==> src/rtl/mem_access_unit_pkg.sv <==
// Shared definitions for the MEM-stage data-memory access unit:
// FUNCT3 width/sign codes, FSM state encoding and request legality helpers.
package mem_access_unit_pkg;

    localparam logic [2:0] F3_B  = 3'b000;
    localparam logic [2:0] F3_H  = 3'b001;
    localparam logic [2:0] F3_W  = 3'b010;
    localparam logic [2:0] F3_BU = 3'b100;
    localparam logic [2:0] F3_HU = 3'b101;

    typedef enum logic [1:0] {
        IDLE       = 2'd0,
        READ_WAIT  = 2'd1,
        WRITE_WAIT = 2'd2,
        DONE       = 2'd3
    } state_t;

    // Stores only know B/H/W; loads additionally have the unsigned forms.
    function automatic logic f3_legal(input logic is_load,
                                      input logic [2:0] f3);
        logic ok;
        if (is_load)
            ok = (f3 == F3_B) || (f3 == F3_H) || (f3 == F3_W) ||
                 (f3 == F3_BU) || (f3 == F3_HU);
        else
            ok = (f3 == F3_B) || (f3 == F3_H) || (f3 == F3_W);
        return ok;
    endfunction

    // Width is carried by FUNCT3[1:0] for both signed and unsigned forms.
    function automatic logic f3_aligned(input logic [2:0] f3,
                                        input logic [1:0] off);
        logic ok;
        case (f3[1:0])
            2'b01:   ok = ~off[0];
            2'b10:   ok = (off == 2'b00);
            default: ok = 1'b1;
        endcase
        return ok;
    endfunction

endpackage

==> src/rtl/mem_access_unit_load_align.sv <==
// Load alignment: selects the addressed byte/half of the raw memory word
// and sign- or zero-extends it. Ports: rdata_i, offset_i, funct3_i -> result_o.
module load_align
    import mem_access_unit_pkg::*;
(
    input  logic [31:0] rdata_i,
    input  logic [1:0]  offset_i,
    input  logic [2:0]  funct3_i,
    output logic [31:0] result_o
);

    logic [7:0]  byte_sel;
    logic [15:0] half_sel;

    always_comb begin
        byte_sel = rdata_i[7:0];
        unique case (offset_i)
            2'd0: byte_sel = rdata_i[7:0];
            2'd1: byte_sel = rdata_i[15:8];
            2'd2: byte_sel = rdata_i[23:16];
            2'd3: byte_sel = rdata_i[31:24];
        endcase
        half_sel = offset_i[1] ? rdata_i[31:16] : rdata_i[15:0];
    end

    always_comb begin
        result_o = rdata_i;
        case (funct3_i)
            F3_B:    result_o = {{24{byte_sel[7]}}, byte_sel};
            F3_H:    result_o = {{16{half_sel[15]}}, half_sel};
            F3_BU:   result_o = {24'd0, byte_sel};
            F3_HU:   result_o = {16'd0, half_sel};
            default: result_o = rdata_i;
        endcase
    end

endmodule

==> src/rtl/mem_access_unit.sv <==
// MEM-stage data-memory access unit: request/ack handshake with a multi-cycle
// data memory, store lane steering, load alignment/extension and pipeline
// stall. Ports: pipeline side (MEM_READ/WRITE, FUNCT3, ADDRESS, WRITE_DATA,
// READ_DATA, BUSYWAIT, ACCESS_ERROR) and memory side (DMEM_*).
module mem_access_unit
    import mem_access_unit_pkg::*;
(
    input  logic        CLK,
    input  logic        RESET,
    input  logic        MEM_READ,
    input  logic        MEM_WRITE,
    input  logic [2:0]  FUNCT3,
    input  logic [31:0] ADDRESS,
    input  logic [31:0] WRITE_DATA,
    output logic [31:0] READ_DATA,
    output logic        BUSYWAIT,
    output logic        ACCESS_ERROR,
    output logic        DMEM_READ,
    output logic        DMEM_WRITE,
    output logic [29:0] DMEM_ADDRESS,
    output logic [31:0] DMEM_WRITEDATA,
    output logic [3:0]  DMEM_BYTE_EN,
    input  logic [31:0] DMEM_READDATA,
    input  logic        DMEM_ACK
);

    state_t      state_q, state_d;
    logic        rd_q, wr_q, err_q, err_d;
    logic [29:0] addr_q;
    logic [1:0]  off_q;
    logic [2:0]  f3_q;
    logic [31:0] wdata_q, wdata_st;
    logic [3:0]  en_q, en_st;
    logic [31:0] rdata_q, rdata_d;
    logic [31:0] load_res;
    logic        req, ok, idle, accept;

    // A read wins over a write when both are asserted.
    assign req    = MEM_READ | MEM_WRITE;
    assign ok     = f3_legal(MEM_READ, FUNCT3) &
                    f3_aligned(FUNCT3, ADDRESS[1:0]);
    assign idle   = (state_q == IDLE);
    assign accept = idle & req & ok;
    assign err_d  = idle & req & ~ok;

    always_comb begin
        wdata_st = WRITE_DATA;
        en_st    = 4'b1111;
        case (FUNCT3[1:0])
            2'b00: begin
                wdata_st = {4{WRITE_DATA[7:0]}};
                en_st    = 4'b0001 << ADDRESS[1:0];
            end
            2'b01: begin
                wdata_st = {2{WRITE_DATA[15:0]}};
                en_st    = ADDRESS[1] ? 4'b1100 : 4'b0011;
            end
            default: ;
        endcase
    end

    always_comb begin
        state_d  = state_q;
        BUSYWAIT = 1'b0;
        case (state_q)
            IDLE: begin
                if (accept) begin
                    BUSYWAIT = 1'b1;
                    state_d  = MEM_READ ? READ_WAIT : WRITE_WAIT;
                end
            end
            READ_WAIT: begin
                BUSYWAIT = 1'b1;
                if (DMEM_ACK) state_d = DONE;
            end
            WRITE_WAIT: begin
                BUSYWAIT = 1'b1;
                if (DMEM_ACK) state_d = DONE;
            end
            DONE:    state_d = IDLE;
            default: state_d = IDLE;
        endcase
    end

    load_align u_load_align (
        .rdata_i  (DMEM_READDATA),
        .offset_i (off_q),
        .funct3_i (f3_q),
        .result_o (load_res)
    );

    // Errors clear the load result so a faulting load never forwards stale data.
    always_comb begin
        rdata_d = rdata_q;
        if (state_q == READ_WAIT && DMEM_ACK) rdata_d = load_res;
        else if (err_d)                       rdata_d = '0;
    end

    always_ff @(posedge CLK or posedge RESET) begin
        if (RESET) begin
            state_q <= IDLE;
            rd_q    <= 1'b0;
            wr_q    <= 1'b0;
            err_q   <= 1'b0;
            addr_q  <= '0;
            off_q   <= '0;
            f3_q    <= '0;
            wdata_q <= '0;
            en_q    <= '0;
            rdata_q <= '0;
        end else begin
            state_q <= state_d;
            rd_q    <= (state_d == READ_WAIT);
            wr_q    <= (state_d == WRITE_WAIT);
            err_q   <= err_d;
            rdata_q <= rdata_d;
            if (accept) begin
                addr_q  <= ADDRESS[31:2];
                off_q   <= ADDRESS[1:0];
                f3_q    <= FUNCT3;
                wdata_q <= wdata_st;
                en_q    <= en_st;
            end
        end
    end

    assign READ_DATA      = rdata_q;
    assign ACCESS_ERROR   = err_q;
    assign DMEM_READ      = rd_q;
    assign DMEM_WRITE     = wr_q;
    assign DMEM_ADDRESS   = addr_q;
    assign DMEM_WRITEDATA = wdata_q;
    assign DMEM_BYTE_EN   = en_q;

endmodule
==> config.mk <==
export PLATFORM = asap7
export DESIGN_NAME = mem_access_unit
export DESIGN_NICKNAME = d
export VERILOG_FILES = /design/src/rtl/mem_access_unit_pkg.sv /design/src/rtl/mem_access_unit_load_align.sv /design/src/rtl/mem_access_unit.sv
export SDC_FILE = /design/constraint.sdc
export NUM_CORES = 1
export LEC_CHECK = 0
export ABC_AREA = 1
export BUFFER_PORTS_ARGS = -buffer_cell BUFx2_ASAP7_75t_R
export CAP_MARGIN = 10
export CELL_PAD_IN_SITES_DETAIL_PLACEMENT = 1
export CELL_PAD_IN_SITES_GLOBAL_PLACEMENT = 2
export CORE_MARGIN = 3
export CORE_UTILIZATION = 30
export CORNER = BC
export DETAILED_ROUTE_END_ITERATION = 6
export GPL_ROUTABILITY_DRIVEN = 0
export PLACE_DENSITY = 0.89
export SLEW_MARGIN = 10
export SYNTH_ARGS = -nofsm -noshare
export SYNTH_HDL_FRONTEND = slang
export SYNTH_SLANG_ARGS = --single-unit
==> constraint.sdc <==
# times in ps, capacitances in fF
create_clock -name CLK -period 220 [get_ports CLK]
set_input_delay 44 -clock CLK [delete_from_list [all_inputs] [get_ports CLK]]
set_output_delay 44 -clock CLK [all_outputs]
set_load 1 [all_outputs]
==> results of run 1 <==
==> flip-flops by register name (all words and copies together), names as in the netlist <==
signal and cells:
DMEM_WRITEDATA 32, READ_DATA 32, DMEM_WRITE 1, DMEM_BYTE_EN 4, f3_q 3, ACCESS_ERROR 1, DMEM_ADDRESS 30, state_q 2
off_q 2, DMEM_READ 1
==> what timing repair did <==
action,in CTS,in global routing
setup buffers,3,0
gates resized for setup,1,0
cloned,0,0
pin swaps,2,1
setup endpoints to repair,1,1
==> cell usage after synthesis <==
cell type / instances
NOR2x1: 23
NOR3x1: 1
INVx2: 5
AND2x2: 57
INVx3: 1
NAND2x1: 20
NAND2x2: 2
BUFx3: 15
INVx1: 124
AOI211x1: 6
BUFx2: 26
AOI21x1: 29
TIEHIx1: 1
DFFASRHQNx1: 108
BUFx5: 1
AO221x1: 2
OR3x1: 1
OAI21x1: 63
OA211x2: 1
NAND3x1: 30
BUFx6f: 1
AND3x1: 52
AO21x1: 101
AO22x1: 3
==> worst max-delay path, stage by stage (launching register included) <==
cell,delay (ps)
DFFASRHQNx1,45
OA211x2,35
NAND2x2,12
INVx3,7
OR3x1,20
BUFx3,13
==> final cells by class <==
class | instances | area share [%]
flip-flops and latches | 108 | 35.4
repair buffers | 238 | 16.0
tie cells | 108 | 4.09
multi-input cells | 391 | 34.7
inverters | 130 | 5.02
clock inverters | 4 | 0.505
clock buffers | 11 | 1.10
well taps | 126 | 3.18
==> power by group <==
part           internal (mW)  leakage, nW  switching [mW]
registers               1.16         12.0           0.139
clock network          0.153         1.28           0.260
logic                  0.957         40.9            1.27
==> cells in the final DEF (no fill, tap or decap), types with 2 or more instances in the layout <==
cell and instances:
AND2x2 57, AND3x1 52, AO21x1 101, AO221x1 2, AO22x1 3, AOI211x1 6
AOI21x1 29, BUFx2 204, BUFx3 23, BUFx4 9, BUFx6f 11, BUFx8 2
DFFASRHQNx1 108, INVx1 123, INVx2 6, INVx3 2, NAND2x1 20, NAND2x2 2
NAND3x1 30, NOR2x1 23, OAI21x1 63, TIEHIx1 108
==> cells by family (layout without fill, tap and decap cells) <==
family	count (synthesis)	count (layout)	synth area share (%)
AOI/OAI and AO/OA	205	205	23.7
and+or+nand+nor	186	186	20.6
buffers and inverters	173	383	10.3
DFF	108	108	45.3
other	1	108	0.0484
==> metrics by stage <==
step                hold slack (ps)  util [%]  cells  cell area, um^2
floorplan                      36.8         -    780             95.0
global placement               38.0      38.6   1098              113
detailed placement             38.2      38.6   1098              113
CTS                            4.03      39.3   1116              116
global route                   2.93      39.3   1116              116
finish                         6.20      39.3   1116              116
==> routing by layer <==
layer / routed length (um) / up-vias / part of all wire, %
M4: 537 / 90 / 19
M3: 1130 / 342 / 40
M6: 3 / 0 / 0.11
M1: - / 2668 / -
M2: 987 / 3844 / 35
M5: 172 / 2 / 6.1
M7: 0 / - / 0
==> how the worst min path moves through the flow <==
stage,startpoint,slack (ps),cells past startpoint,to
floorplan,READ_DATA[6],37,1,READ_DATA[6]
global placement,DMEM_WRITEDATA[27],38,1,DMEM_WRITEDATA[27]
detailed placement,DMEM_WRITEDATA[27],38,1,DMEM_WRITEDATA[27]
CTS,DMEM_READDATA[15],4,3,READ_DATA[15]
global route,FUNCT3[2],3,2,f3_q[2]
finish,RESET,6,2,READ_DATA[20]
==> flow_summary.yaml, run 1 <==
logic_synthesis:
  synth-seq-cells: 108
  syn_area_um2: 90.3
  yosys-top-cells-area: "DFFASRHQNx1 (45%), AO21x1 (9.8%), OAI21x1 (8.1%), INVx1 (6.0%), AND2x2 (5.5%)"
  yosysWarnings: 1
  synth_cells: 673
  yosysTopAreaCellShare_pct: 45.3
  synth.avg_cell_area_um2: 0.134
  synth_largest_area_cell: "DFFASRHQNx1"
  seq_area_frac_synth_pct: 45.3
  synth_cell_types: 24
critical_path:
  crit_path_start_kind: "flip-flop"
  r2r_slack_ps: 20
  worstPathArrival_ps: 184
  crit_required_ps: 176
  crit_end: "BUSYWAIT"
  critical_path.startpoint: "state_q[0]"
  critPathKind: "reg -> out"
  end_kind: "primary output"
  rr_worst_depth: 6
  r2r_end: "DMEM_WRITEDATA[12]"
  r2r_start: "state_q[0]"
  crit_path_max_fanout: 2
sta:
  finClkSkew_ps: 3.97
  setup_ws_ps: -7.96
  slew_headroom_pct: 66.9
  worstMarginPinSlew_ps: 106
  slew_violations: 0
  period_needed_ps: 228
  grt_setup_unrepaired: "yes"
  finalCritPeriodShare_pct: 104
  fin_tns_setup_ps: -7.96
  fmax_ghz: 4.39
  hold_violations: 0
  setup_viol: 1
floorplan:
  die_w_um: 23.4
  die_y_um: 23.4
  core_um2: 294
  initial_utilization_pct: 30.7
  fp-row-count: 63
  die-area_um2: 545
  ios: 206
finish:
  multi_input_area_um2: 40.1
  num_antenna_cells: 0
  regArea_um2: 40.9
  nets: 1090
  drive_gt1_share_pct: 32.3
  synthToLayoutAreaGrowth_pct: 27.9
  fill_cells: 1871
global_route:
  use_m4_pct: 6.44
  m3_usage_pct: 10.6
  grt_max_degree: 68
  grt_pass1_wl_mm: 4.17
  grtUsageTotal_pct: 6.27
  m2_usage_pct: 11.9
  gr-max-usage-layer: "M2"
  grt_pass1_vias: 6861
  overflow: 0
cts:
  cts_tree: "built"
  cts_buffers: 9
  numClockSinks: 108
  hold_buffers: 0
  cts_max_level: 3
  ctsLongestPathBuffers: 2
  root_buffer: "BUFx4"
  clk_pin_slew_ps: 22
  clock_latency_ps: 51
pwr:
  leakage_nw: 54.2
  ir_drop_uv: 6990
  finalPower_mw: 3.95
  p_per_area_nw_per_um2: 34100
drt:
  drt-total-wl_mm: 2.83
  dr.pass1.iters: 4
  ant_nets: 0
  vias: 6946
  wl_per_cell_um: 2.53
  route.detailed.drc: 0
  drt-initial-drc-count: 144
  vias_per_cell: 6.22
flow_run:
  maxCapViolCount: 0
outcome:
  status: "complete, but fails checks"
  violations: "negative setup slack"
placement:
  pre_cts_ws_ps: 11.2
  dp_hpwl_mm: 2.32
  portBuffers: 205
hold_path:
  hold_path.class: "in -> async"
Note: power is estimated with default switching activity, not from simulation.
==> run 2, diff against run 1 <==
--- a/config.mk
+++ b/config.mk
@@ -11,11 +11,13 @@
 export CELL_PAD_IN_SITES_DETAIL_PLACEMENT = 1
 export CELL_PAD_IN_SITES_GLOBAL_PLACEMENT = 2
 export CORE_MARGIN = 3
-export CORE_UTILIZATION = 30
+export CORE_UTILIZATION = 31
 export CORNER = BC
+export CTS_BUF_LIST = BUFx4_ASAP7_75t_R
 export DETAILED_ROUTE_END_ITERATION = 6
 export GPL_ROUTABILITY_DRIVEN = 0
-export PLACE_DENSITY = 0.89
+export MAX_ROUTING_LAYER = M5
+export PLACE_DENSITY = 0.91
 export SLEW_MARGIN = 10
 export SYNTH_ARGS = -nofsm -noshare
 export SYNTH_HDL_FRONTEND = slang
==> flow_summary.yaml, run 2 (synthesis results as in run 1) <==
sta:
  slew_headroom_pct: 58.2
  fin_tns_setup_ps: -8.87
  hold_violations: 0
  setup_viol: 1
  slew_violations: 0
  period_needed_ps: 229
  finClkSkew_ps: 4.49
  fin_hold_ws_ps: 7.04
  finalCritPeriodShare_pct: 104
  setup_ws_ps: -8.87
  worstMarginPinSlew_ps: 134
  fmax_ghz: 4.37
  grt_setup_unrepaired: "yes"
outcome:
  status: "complete, but fails checks"
  violations: "negative setup slack"
placement:
  portBuffers: 205
  placed_cells: 1092
  place_area_um2: 113
  pre_cts_ws_ps: 6.56
  dp_hpwl_mm: 2.27
finish:
  synthToLayoutAreaGrowth_pct: 27.8
  num_antenna_cells: 0
  final_common_cell: "BUFx2"
  drive_gt1_share_pct: 32.2
  final_cells: 1112
  layout_common_cells: "BUFx2 (204), INVx1 (123), DFFASRHQNx1 (108), TIEHIx1 (108), AO21x1 (101)"
  fin_util_pct: 40.5
  fin_area_um2: 115
  nets: 1087
drt:
  vias: 6954
  vias_per_cell: 6.25
  drt-initial-drc-count: 146
  wl_per_cell_um: 2.54
  wl_m2_mm: 1.00
  ant_nets: 0
  drt-total-wl_mm: 2.82
  wl_m3_mm: 1.18
  route.m4.wl_um: 489
  dr.pass1.iters: 4
  route.detailed.drc: 0
floorplan:
  initial_utilization_pct: 31.7
  die_w_um: 23.1
  core_um2: 285
  ios: 206
  fp-row-count: 62
  die_y_um: 23.1
  die-area_um2: 532
pwr:
  leakage_nw: 54.1
  p_per_area_nw_per_um2: 33900
  ir_drop_uv: 7360
  finalPower_mw: 3.91
hold_path:
  hold_path.class: "in -> reg"
  hold_depth: 2
cts:
  hold_buffers: 0
  clock_latency_ps: 51
  ctsLongestPathBuffers: 2
  numClockSinks: 108
  clk_pin_slew_ps: 25
  cts_max_level: 3
  cts_tree: "built"
  cts_buffers: 9
  root_buffer: "BUFx4"
critical_path:
  critPathKind: "reg -> out"
  crit_path_max_fanout: 2
  crit_required_ps: 176
  rr_worst_depth: 7
  worstPathArrival_ps: 185
  crit_path_start_kind: "flip-flop"
  end_kind: "primary output"
flow_run:
  maxCapViolCount: 0
global_route:
  grt_pass1_wl_mm: 4.16
  grtUsageTotal_pct: 8.31
  grt_max_degree: 68
  grt_pass1_vias: 6785
  overflow: 0
run 2: changes by cell type in the layout (fill, tap and decap cells not counted), sizes merged:
cell     delta
BUF         -5
CKINVDC     +1
INV         +2
run 2: repair_timing:
action                     4_1_cts  5_1_grt
gates resized for setup          1        0
cloned                           0        0
setup endpoints to repair        1        1
setup buffers                    2        2
pin swaps                        2        3
run 2: final timing paths:
path                                          from                 end  slack [ps]
worst max-delay path                    state_q[0]            BUSYWAIT          -9
worst min register to register  DMEM_WRITEDATA[29]  DMEM_WRITEDATA[29]          39
max in group asynchronous                    RESET  DMEM_WRITEDATA[28]         165
worst min-delay path                     FUNCT3[2]             f3_q[2]           7
worst max register to register            off_q[0]        READ_DATA[3]          20
min in group asynchronous                    RESET       READ_DATA[12]           8
run 2: final cells by class:
type                    count  area, um^2
clock buffers               9       0.919
clock inverters             7        1.02
fillers                  1877         169
inverters                 130        5.80
multi-input cells         391        40.1
flip-flops and latches    108        40.9
well taps                 124        3.62
tie cells                 108        4.72
repair buffers            235        18.3
run 2: critical path: stages, from the launching register on:
cell and delay (ps):
DFFASRHQNx1 44, OA211x2 35, NAND2x2 13, INVx3 6, OR3x1 21, BUFx3 14
run 2: where the power goes:
| group | switching (mW) | internal (mW) | total (mW) | leakage (nW) |
|---|---|---|---|---|
| combinational | 1.28 | 0.946 | 2.23 | 41.0 |
| sequential | 0.129 | 1.16 | 1.29 | 12.0 |
| clock | 0.274 | 0.120 | 0.394 | 1.13 |
| total | 1.68 | 2.23 | 3.91 | 54.1 |
run 2: layer usage:
metal / vias up / share of wire, % / global-route usage (%)
M7: - / 0 / -
M4: 99 / 17 / 5.58
M1: 2663 / - / -
M2: 3786 / 36 / 12.7
M6: 0 / 0 / -
M3: 406 / 42 / 11.3
M5: 0 / 5.4 / 2.12
==> run 3, diff against run 2 <==
--- a/config.mk
+++ b/config.mk
@@ -17,7 +17,7 @@
 export DETAILED_ROUTE_END_ITERATION = 6
 export GPL_ROUTABILITY_DRIVEN = 0
 export MAX_ROUTING_LAYER = M5
-export PLACE_DENSITY = 0.91
+export PLACE_DENSITY_LB_ADDON = 0.1
 export SLEW_MARGIN = 10
 export SYNTH_ARGS = -nofsm -noshare
 export SYNTH_HDL_FRONTEND = slang
==> flow_summary.yaml, run 3 (synthesis results as in run 1) <==
sta:
  fmax_ghz: 4.32
  worstMarginPinSlew_ps: 134
  finClkSkew_ps: 4.97
  slew_violations: 0
  hold_violations: 0
  period_needed_ps: 232
  grt_setup_unrepaired: "yes"
  setup_ws_ps: -11.5
  fin_tns_setup_ps: -11.5
  finalCritPeriodShare_pct: 105
  setup_viol: 1
  slew_headroom_pct: 58.0
cts:
  clk_pin_slew_ps: 26
  cts_tree: "built"
  numClockSinks: 108
  hold_buffers: 0
  ctsLongestPathBuffers: 2
  cts_max_level: 3
  clock_latency_ps: 52
  root_buffer: "BUFx4"
  cts_buffers: 9
critical_path:
  cp_slowest_cell: "DFFASRHQNx1"
  end_kind: "primary output"
  crit_required_ps: 176
  slowest_delay_ps: 46
  worstPathArrival_ps: 188
  crit_path_start_kind: "flip-flop"
  critPathKind: "reg -> out"
  crit_path_max_fanout: 3
  r2r_slack_ps: 11
  worstPathCellList: "OA211x2 > NAND2x2 > INVx3 > OR3x1 > BUFx3"
drt:
  vias: 6868
  drt-total-wl_mm: 2.87
  route.detailed.drc: 0
  ant_nets: 0
  drt-initial-drc-count: 168
  wl_per_cell_um: 2.57
  vias_per_cell: 6.14
  dr.pass1.iters: 4
global_route:
  overflow: 0
  grt_max_degree: 68
  grt_pass1_vias: 6768
  grt_pass1_wl_mm: 4.21
  grtUsageTotal_pct: 8.42
finish:
  final_cells: 1118
  fin_util_pct: 40.7
  final_common_cell: "BUFx2"
  nets: 1094
  layout_common_cells: "BUFx2 (204), INVx1 (123), DFFASRHQNx1 (108), TIEHIx1 (108), AO21x1 (101)"
  num_antenna_cells: 0
  drive_gt1_share_pct: 32.6
  synthToLayoutAreaGrowth_pct: 28.4
pwr:
  p_per_area_nw_per_um2: 33800
  leakage_nw: 54.5
  ir_drop_uv: 7310
  finalPower_mw: 3.92
floorplan:
  die_y_um: 23.1
  initial_utilization_pct: 31.7
  die_w_um: 23.1
  core_um2: 285
  ios: 206
  fp-row-count: 62
  die-area_um2: 532
hold_path:
  hold_path.class: "in -> async"
placement:
  dp_hpwl_mm: 2.34
  placed_cells: 1100
  portBuffers: 205
outcome:
  violations: "negative setup slack"
  status: "complete, but fails checks"
flow_run:
  maxCapViolCount: 0
-- run 3: cell count changes in the layout (fill, tap and decap cells not counted), sizes merged --
cell / previous run / this run
BUF: 244 / 252
INV: 135 / 133
-- run 3: cell type report --
cell class,count,area [um^2]
clock buffer,10,1.02
timing repair buffer,242,18.8
multi-input combinational,391,40.1
clock inverter,5,0.962
tie,108,4.72
tap,124,3.62
fill,1913,169
inverter,130,5.80
sequential,108,40.9
-- run 3: path summary, 6_finish.rpt --
kind | start | endpoint | cells past startpoint
setup / recovery | state_q[0] | BUSYWAIT | 5
max in group asynchronous | RESET | DMEM_WRITEDATA[31] | 3
hold / removal | RESET | DMEM_ADDRESS[6] | 2
setup reg to reg | state_q[0] | DMEM_ADDRESS[12] | 5
hold reg to reg | DMEM_WRITEDATA[28] | DMEM_WRITEDATA[28] | 1
min in group CLK | MEM_READ | state_q[0] | 3
-- run 3: metal layers --
| layer | up-vias | routed length, um | track usage (%) |
|---|---|---|---|
| M5 | 0 | 175 | 2.33 |
| M3 | 315 | 1300 | 12.5 |
| M2 | 3748 | 1110 | 13.6 |
| M4 | 129 | 288 | 3.33 |
| M7 | - | 0 | - |
| M1 | 2676 | - | - |
| M6 | 0 | 0 | - |
-- run 3: through the flow --
step	cell area (um^2)	setup WS [ps]	hold slack, ps
floorplan	95.0	22.2	36.8
global placement	114	11.0	38.1
detailed placement	114	11.9	38.2
CTS	116	-15.9	2.92
global route	116	-21.2	2.54
finish	116	-11.5	3.18
-- run 3: timing repair --
item                       in CTS  in global routing
pin swaps                       2                  2
setup endpoints to repair       1                  1
setup buffers                   2                  1
resized for setup               1                  0
-- run 3: power by group --
part           switching [mW]  internal [mW]
Combinational            1.26          0.955
Clock                   0.276          0.131
Sequential              0.137           1.16
Total                    1.68           2.25
-- run 3: worst max-delay path: cells and delay by family (launching register included) --
family	cells	cell delay (ps)
flops	1	46
compound gates	1	35
simple gates	2	33
buf+inv	2	20
